## src/rtl/shift_register_right5_circular.sv

```systemverilog
// Circular right-rotate register with a synchronous parallel preset load.
// Used as a ring counter or rotating pattern source, with true and complemented outputs.
module shift_register_right5_circular #(
  parameter int WIDTH = 5
) (
  input  logic             clockpulse,
  input  logic             clear,
  input  logic             preset_enable,
  input  logic [WIDTH-1:0] preset,
  output logic [WIDTH-1:0] signal_q,
  output logic [WIDTH-1:0] signal_q_
);

  logic [WIDTH-1:0] shift_q;
  logic [WIDTH-1:0] shift_d;

  // Load has priority over rotate; there is no hold mode.
  always_comb begin
    shift_d = {shift_q[0], shift_q[WIDTH-1:1]};
    if (preset_enable) begin
      shift_d = preset;
    end
  end

  always_ff @(posedge clockpulse or negedge clear) begin
    if (!clear) begin
      shift_q <= '0;
    end else begin
      shift_q <= shift_d;
    end
  end

  assign signal_q  = shift_q;
  assign signal_q_ = ~shift_q;

endmodule

```

## config.mk

```make
export PLATFORM = ihp-sg13g2
export DESIGN_NAME = shift_register_right5_circular
export DESIGN_NICKNAME = d
export VERILOG_FILES = /design/src/rtl/shift_register_right5_circular.sv
export SDC_FILE = /design/constraint.sdc
export NUM_CORES = 1
export LEC_CHECK = 0
export BUFFER_PORTS_ARGS = -buffer_cell sg13g2_buf_1
export CAP_MARGIN = 20
export CORE_AREA = 18 18 81 84
export DETAILED_ROUTE_END_ITERATION = 7
export DIE_AREA = 0 0 99 102
export PLACE_DENSITY = 0.3
export RECOVER_POWER = 50
export SLEW_MARGIN = 20
export SYNTH_ARGS = -nofsm -noshare
export SYNTH_HDL_FRONTEND = slang
export SYNTH_SLANG_ARGS = --single-unit
export TNS_END_PERCENT = 1
```

## constraint.sdc

```tcl
create_clock -name clockpulse -period 0.8 [get_ports clockpulse]
set_clock_uncertainty 0.1 [all_clocks]
set_input_delay 0.12 -clock clockpulse [delete_from_list [all_inputs] [get_ports clockpulse]]
set_output_delay 0.12 -clock clockpulse [all_outputs]
set_load 0.03 [all_outputs]
```

## ihp-sg13g2_excerpts/config.mk

```make
# Some lines of ihp-sg13g2/config.mk
# The design's config.mk overrides what is set with ?=.
export DONT_USE_CELLS += \
sg13g2_lgcp_1 \
sg13g2_sighold \
sg13g2_slgcp_1 \
sg13g2_dfrbp_2
export MIN_ROUTING_LAYER    ?= Metal2
export MAX_ROUTING_LAYER    ?= Metal5
```

## ihp-sg13g2_excerpts/tech.lef

```lef
# Some lines of ihp-sg13g2/lef/sg13g2_tech.lef
LAYER Metal1
  TYPE ROUTING ;
  DIRECTION HORIZONTAL ;
  PITCH 0.42 ;
  WIDTH 0.16 ;
END Metal1
LAYER Metal2
  TYPE ROUTING ;
  DIRECTION VERTICAL ;
  PITCH 0.48 ;
  WIDTH 0.20 ;
END Metal2
LAYER Metal3
  TYPE ROUTING ;
  DIRECTION HORIZONTAL ;
  PITCH 0.42 ;
  WIDTH 0.20 ;
END Metal3
LAYER Metal4
  TYPE ROUTING ;
  DIRECTION VERTICAL ;
  PITCH 0.48 ;
  WIDTH 0.20 ;
END Metal4
LAYER Metal5
  TYPE ROUTING ;
  DIRECTION HORIZONTAL ;
  PITCH 0.42 ;
  WIDTH 0.20 ;
END Metal5
# Some lines of ihp-sg13g2/lef/sg13g2_stdcell.lef
SITE CoreSite
  CLASS CORE ;
  SIZE 0.48 BY 3.78 ;
END CoreSite
```

## ihp-sg13g2_excerpts/setRC.tcl

```tcl
# Some lines of ihp-sg13g2/setRC.tcl
# kohm/um and pF/um, for estimates until the routed wires are extracted.
set_layer_rc -layer Metal2 -resistance 2.53519E-03 -capacitance 1.69121E-04
set_layer_rc -layer Metal3 -resistance 1.54329E-03 -capacitance 1.82832E-04
set_layer_rc -layer Metal4 -resistance 6.31424E-04 -capacitance 1.66454E-04
set_layer_rc -layer Metal5 -resistance 6.84051E-04 -capacitance 8.57431E-05
set_wire_rc -signal -resistance 2.07259E-03 -capacitance 1.73072E-04
set_wire_rc -clock -resistance 2.48603E-03 -capacitance 1.44812E-04
```

## ihp-sg13g2_excerpts/cells.lib

```liberty
/* Parts of the Liberty data used for synthesis and timing (excerpt, values as in the source).
   Cells: for some kinds of gate, the type with the most total area after synthesis of the first
   run. Some cells of the worst setup path after synthesis of the first run are included. Delay
   tables are given for some arcs of that path, cut to the rows and columns near its slews and
   loads. Everything else is left out. */
/* ihp-sg13g2/lib/sg13g2_stdcell_typ_1p20V_25C.lib */
library (sg13g2_stdcell_typ_1p20V_25C) {
  delay_model : table_lookup;
  capacitive_load_unit (1,pf);
  leakage_power_unit : "1pW";
  time_unit : "1ns";
  voltage_unit : "1V";
  input_threshold_pct_fall : 50;
  input_threshold_pct_rise : 50;
  nom_temperature : 25;
  nom_voltage : 1.2;
  output_threshold_pct_fall : 50;
  output_threshold_pct_rise : 50;
  slew_lower_threshold_pct_fall : 20;
  slew_lower_threshold_pct_rise : 20;
  slew_upper_threshold_pct_fall : 80;
  slew_upper_threshold_pct_rise : 80;
  operating_conditions (sg13g2_stdcell_typ_1p20V_25C) {
    process : 1;
    temperature : 25;
    voltage : 1.2;
  }
  lu_table_template (TIMING_DELAY_7x7ds1) {
    variable_1 : input_net_transition;
    variable_2 : total_output_net_capacitance;
  }
  cell (sg13g2_dfrbpq_1) {
    area : 48.9888;
    cell_leakage_power : 510.516;
    pin (Q) {
      direction : "output";
      function : "IQ";
      timing () {
        related_pin : "CLK";
        timing_sense : non_unate;
        timing_type : rising_edge;
        cell_rise (TIMING_DELAY_7x7ds1) {
          index_1 ("0.0186, 0.0966");
          index_2 ("0.001, 0.0234, 0.039");
          values ( \
            "0.156312, 0.221556, 0.264872", \
            "0.193883, 0.259702, 0.303134" \
          );
        }
      }
    }
    pin (CLK) {
      direction : "input";
      capacitance : 0.00276968;
      rise_capacitance : 0.00296935;
      fall_capacitance : 0.00253673;
    }
    pin (D) {
      direction : "input";
      capacitance : 0.00141962;
      rise_capacitance : 0.00140953;
      fall_capacitance : 0.00142972;
    }
    pin (RESET_B) {
      direction : "input";
      capacitance : 0.00508666;
      rise_capacitance : 0.00509659;
      fall_capacitance : 0.00507838;
    }
    ff (IQ,IQN) {
      clear : "RESET_B'";
      clocked_on : "CLK";
      next_state : "D";
    }
  }
  cell (sg13g2_inv_1) {
    area : 5.4432;
    cell_leakage_power : 63.0032;
    pin (Y) {
      direction : "output";
      function : "!(A)";
      timing () {
        related_pin : "A";
        timing_sense : negative_unate;
        timing_type : combinational;
        cell_fall (TIMING_DELAY_7x7ds1) {
          index_1 ("0.0966, 0.174");
          index_2 ("0.001, 0.0234, 0.039");
          values ( \
            "0.0396842, 0.11785, 0.155482", \
            "0.0504068, 0.151895, 0.196172" \
          );
        }
      }
    }
    pin (A) {
      direction : "input";
      capacitance : 0.00286745;
      rise_capacitance : 0.0029192;
      fall_capacitance : 0.00281571;
    }
  }
  cell (sg13g2_mux2_1) {
    area : 18.144;
    cell_leakage_power : 246.339;
    pin (X) {
      direction : "output";
      function : "(!S*A0)+(S*A1)";
    }
    pin (A0) {
      direction : "input";
      capacitance : 0.00278055;
      rise_capacitance : 0.00282301;
      fall_capacitance : 0.00273808;
    }
    pin (A1) {
      direction : "input";
      capacitance : 0.00288461;
      rise_capacitance : 0.0029269;
      fall_capacitance : 0.00284232;
    }
    pin (S) {
      direction : "input";
      capacitance : 0.00505031;
      rise_capacitance : 0.00509659;
      fall_capacitance : 0.00500403;
    }
  }
}
```

### Yosys cells after proc, flatten, opt, wreduce, memory -nomap -nowiden

Cells that the tools add are included.

* register bits: 5
* output and inout port bits: 10
* word-level logic and storage cells: 3
* input port bits: 8

* muxes and demuxes: 1
* bitwise gates (word level): 1

Operator list (count)
* $mux 5: 1
* $not 5->5: 1

### Longest topological paths before layout

Gate-level depths: netlist of the first run.

* depth in word-level cells: 1
* gate-level depth with buffers: 1
* depth with buffers taken out: 1

### Least setup slack after synthesis of the first run

Ideal clock, no wire load.

* kind: flip-flop to output port
* from: register shift_q[0] (netlist: signal_q[0])
* to: output port signal_q_[0]
* slack: 173 ps
* data arrival time: 407 ps
* stages on the path, launching flop included: 2
* data required time: 580 ps
* cell sequence: dfrbpq_1 > inv_1

* cells in the longest elaborated chain, start to end: 1

Ends and longest elaborated chain
* start: declaration: RTL line 14 `logic [WIDTH-1:0] shift_q;`
* start signal: assignment: RTL line 29 `shift_q <= shift_d;`
* $not 5->5: RTL line 34 `assign signal_q_ = ~shift_q;`
* end: declaration: RTL line 11 `output logic [WIDTH-1:0] signal_q_`

No other way between the ends.

### Final worst setup path of the first run

* from: register shift_q[3] (netlist: signal_q[3])
* to: output port signal_q_[3]

The elaborated chain is that of the path after synthesis.

### The excerpt's cells in the synthesized netlist of the first run

Cells by type
* dfrbpq_1: count 5, area 244.9 µm²
* mux2_1: count 5, area 90.7 µm²
* inv_1: count 5, area 27.2 µm²
* total: count 15, area 362.9 µm²

### Slew, load and delay along the worst setup path after synthesis of the first run

Ideal clock, no wire load.

* kind: flip-flop to output port
* launch clock arrival: 0.0000 ns

Arc by arc
* dfrbpq_1: timing arc CLK->Q, edges rise->rise, input transition 0.0000 ns, fanout 3, load 0.0357 pF, cell delay 0.2467 ns
* inv_1: timing arc A->Y, edges rise->fall, input transition 0.1525 ns, fanout 1, load 0.0300 pF, cell delay 0.1604 ns

* data arrival time: 0.4071 ns
* data required time: 0.5800 ns
* slack: 0.1729 ns

==> summary.txt, run 1 <==
Seq cells post-synth - 5
Minimum clock period - 0.7340 ns
Max VDD drop - 2.895 mV
Dominant register cell in the synthesized netlist - dfrbpq_1
CTS tree - built
Final GP Congestion - 0.5052
GR Util All Layers - 1.523%
Drt total wl - 1.001 mm
Fin. Hold Viols - 0
Pre-antenna DRT Iters - 3
Maximum clock frequency - 1.362 GHz
Synth Instances - 15
Post-synth top cells - 5 x dfrbpq_1, 5 x inv_1, 5 x mux2_1
Post-synth top area share - 67.50%
Antenna cell count - 0
CTS clk-pin slew, worst paths - 0.03 ns
CP Capture Type - output port
Yosys top cell by area - dfrbpq_1
Clock tree buffer depth - 2
Layout filler cell count - 308
Static Leak - 0.2172 uW
Max reg flops - 5
Synth Net Count - 23
Num CTS Buffers - 3
Normalized max-slew margin - 94.26%
Avg WL per Cell - 27.81 um
Worst EP required - 0.58 ns
Die Area - 10,100 um2
Register Area - 244.9 um2
Number of remaining DRC errors - 0
Footprint of the multi-input gates - 90.72 um2
R2R depth - 1
Layout cell share with drive strength beyond 1 - 16.67%
Post-Syn Area - 362.9 um2
IO Pins - 18
Reg2reg end - signal_q[4]
# nets final - 45
Max-fanout violation count - 0
Max-slew violations - 0
Initial core utilization - 9.050%
Critical path class - reg -> out
Number of tapcells - 0
Synth area leaders - dfrbpq_1 68%, mux2_1 25%, inv_1 7.5%
Clk Latency, worst-skew pair - 0.14 ns
Vias/cell - 4.417
Hold path start - preset[2]
Iter 0 DRT Violations - 4
First-pass GRT wire length - 1.425 mm
Pwr per Cell Area - 1180 nW/um2
Seq/Total Area, Yosys - 67.50%
Largest net degree at the start of global routing - 6
Vias in the first global route - 188
Critical Path AT - 0.51 ns
Die Y - 102 um
R2R Setup Slk - 0.27 ns
Max Fanout on Critical Path - 3
I/O Buffers - 17
Synth warn - 1
Std-Cell Rows - 17
Pre-CTS WS - 0.1375 ns
RSZ-0062 raised after global routing - false
Worst Setup SP - signal_q[3]
Hold depth - 2
Grt total ovfl - 0
Core ar. - 4010 um2
Max-cap violations - 0
Nature of the critical path startpoint - register
Finish-stage setup viols - 0
Initial antenna violation count - 0
H-tree levels - 1
Die W - 99 um
Syn_area_per_cell - 24.19 um2
Status - finished, final reports clean
# clock sinks - 5
Post-synthesis cell type count - 3
Reg2reg start - signal_q[0]
Fin cells - 36
Setup_tns - 0 ns
Hold path endpoint - signal_q[2]
Hold Path Class - in -> reg
Number of nets with antenna violations after routing - 0
Final setup margin - 0.06599 ns
Area Overhead vs Synth - 44.50%
Inst Count DP - 32
Period utilisation layout - 91.75%
Worst slew pin tran - 0.1438 ns
Vias - 159
CTS Root Cell - buf_2
-- cell families (layout without fill, tap and decap cells) --
group                  after synthesis  count (layout)  share of synthesized area [%]
muxes                                5               5                          25.00
buffers and inverters                5              26                          7.500
DFF                                  5               5                          67.50
-- critical path, stage by stage (launching register included) --
cell      delay [ns]
dfrbpq_1        0.20
inv_1           0.03
buf_1           0.14
-- per-layer routing --
layer	part of all wire, %	up-vias	wire (um)	global-route usage (%)
Metal1	-	91	-	-
Metal2	28	68	280	2.351
Metal3	72	0	720	3.567
Metal4	0	0	0	0
Metal5	0	-	0	0
-- repair_timing --
| action | in CTS | in global routing |
|---|---|---|
| setup buffers | 0 | 0 |
| endpoints found under the setup margin | 0 | 3 |
| hold buffers | 0 | 0 |
| resized for setup | 0 | 3 |
-- stage by stage --
step / hold slack (ns) / utilization (%) / cell area, um2 / total power, uW
5_1_grt: 0.05178 / 13.08 / 524.4 / 651.2
2_1_floorplan: 0.1170 / - / 362.9 / 439.5
3_5_place_dp: 0.2095 / 12.13 / 486.3 / 487.1
3_3_place_gp: 0.2167 / 12.13 / 486.3 / 489.1
4_1_cts: 0.06166 / 12.94 / 518.9 / 623.2
6_report: 0.06514 / 13.08 / 524.4 / 618.7
-- cell usage in the layout (no fill, tap or decap), drive strengths merged --
cell type,instances
buf,20
dfrbpq,5
inv,6
mux2,5
-- power by group --
group,switching [uW],internal (uW),total [uW]
logic,70.9,39.4,110
registers,13.0,360,373
clock network,58.3,77.1,136
-- cell type report --
type	instances	area share [%]
Sequential cell	5	46.71
Timing Repair Buffer	17	24.57
Multi-Input combinational cell	5	17.30
Clock buffer	3	5.190
Inverter	5	5.190
Clock inverter	1	1.038
-- worst max-delay path by stage --
stage                               to  slack [ns]  depth (start not counted)
after CTS                 signal_q_[0]        0.04                          2
final                     signal_q_[3]        0.07                          2
after global routing      signal_q_[1]      0.0002                          2
after global placement     signal_q[2]        0.13                          2
after floorplan           signal_q_[0]        0.17                          1
after detailed placement   signal_q[3]        0.14                          2
Power figures use the tool's default switching activity.
==> run 2, diff against run 1 <==
ABC_CLOCK_PERIOD_IN_PS = 900   (was default)
clock period = 0.9 ns   (was 0.8 ns; I/O delays follow)
==> run 2 against run 1 <==
- via count rose by 5.7%
- die area stayed put
- global-route usage is essentially flat
- core utilization down 0.14 points
- non-clock buffer count stayed put
- sequential cell count did not move
- register-to-register slack improved by 0.10 ns
==> summary.txt, run 2 (synthesized netlist as in run 1, its figures left out) <==
Core Util, Final - 12.94%
Worst slew pin tran - 0.1468 ns
Status - finished, final reports clean
Critical Path AT - 0.52 ns
CP Capture Type - output port
# nets final - 45
Vias in the first global route - 210
Area Overhead vs Synth - 43.00%
Max VDD drop - 1.126 mV
Critical path class - reg -> out
Setup_tns - 0 ns
Core ar. - 4010 um2
Die Y - 102 um
Minimum clock period - 0.7520 ns
Initial core utilization - 9.050%
Maximum clock frequency - 1.330 GHz
Static Leak - 0.2186 uW
Worst EP required - 0.66 ns
Die Area - 10,100 um2
Pre-antenna DRT Iters - 2
Normalized max-slew margin - 94.14%
Max Fanout on Critical Path - 3
Finish-stage setup viols - 0
Iter 0 DRT Violations - 5
# clock sinks - 5
Setup Fix Bufs, Post-CTS - 0
CTS Root Cell - buf_2
Metal2 usage - 2.022%
CTS clk-pin slew, worst paths - 0.04 ns
Hold-fix buffers at CTS - 0
Design area - 518.9 um2
Commonest non-fill, non-tap cell in the layout - buf_1
Nature of the critical path startpoint - register
RSZ-0062 raised after global routing - false
Max reg flops - 5
Metal3 usage - 3.790%
CTS tree - built
Max-fanout violation count - 0
H-tree levels - 1
Initial antenna violation count - 0
Commonest cells after routing, fill and taps aside - 17 x buf_1, 6 x inv_1, 5 x mux2_1, 5 x dfrbpq_1, 3 x buf_2
Number of remaining DRC errors - 0
IO Pins - 18
Placed Area - 486.3 um2
Hold Path Class - in -> reg
Die W - 99 um
Drt total wl - 1.007 mm
Number of nets with antenna violations after routing - 0
Period utilisation layout - 83.55%
Tot Pwr - 548.4 uW
Max-slew violations - 0
First-pass GRT wire length - 1.418 mm
Vias/cell - 4.667
Number of tapcells - 0
Max-cap violations - 0
Grt total ovfl - 0
Std-Cell Rows - 17
Antenna cell count - 0
Largest net degree at the start of global routing - 6
Final GP Congestion - 0.5123
Clock tree buffer depth - 2
Num CTS Buffers - 3
Fin. Hold Viols - 0
Pwr per Cell Area - 1057 nW/um2
Metal4 Use GR - 0%
Avg WL per Cell - 27.97 um
Top Usage Layer GRT - Metal3
GR Util All Layers - 1.512%
I/O Buffers - 17
Clk Latency, worst-skew pair - 0.14 ns
Vias - 168
CTS-repair resized insts - 0
Layout cell share with drive strength beyond 1 - 8.333%
## run 2: worst paths after layout
path	startpoint	to	slack, ns	depth (start not counted)
max in group asynchronous	clear	signal_q[3]	0.52	1
hold reg to reg	signal_q[1]	signal_q[0]	0.24	1
setup / recovery	signal_q[0]	signal_q_[0]	0.15	2
hold / removal	preset[1]	signal_q[1]	0.08	2
setup reg to reg	signal_q[0]	signal_q[4]	0.37	1
min in group asynchronous	clear	signal_q[2]	0.16	1
## run 2: area by class of cell
cell class,count,area [um2]
Clock inverter,1,5.443
Inverter,5,27.22
Fill cell,302,3491
Sequential cell,5,244.9
Timing Repair Buffer,17,123.4
Multi-Input combinational cell,5,90.72
Clock buffer,3,27.22
## run 2: worst max-delay path, stage by stage (launching register included)
cell      delay, ns
dfrbpq_1       0.20
inv_1          0.03
buf_1          0.15
## run 2: power by group
part	switching [uW]	internal, uW
logic	63.6	32.3
registers	11.3	320
clock network	52.8	68.6
total	128	421
## run 2: through the flow
stage                     hold WS, ns  setup WS, ns  cells
after floorplan                0.1320        0.2579     15
after global placement         0.2329        0.2160     32
after detailed placement       0.2271        0.2241     32
after CTS                     0.07809        0.1320     36
after global routing          0.07160       0.08904     36
final                         0.08108        0.1480     36
## run 2: routing by layer
| metal | wire length [um] | share of wire, % |
|---|---|---|
| Metal5 | 0 | 0 |
| Metal4 | 0 | 0 |
| Metal3 | 741 | 74 |
| Metal2 | 265 | 26 |
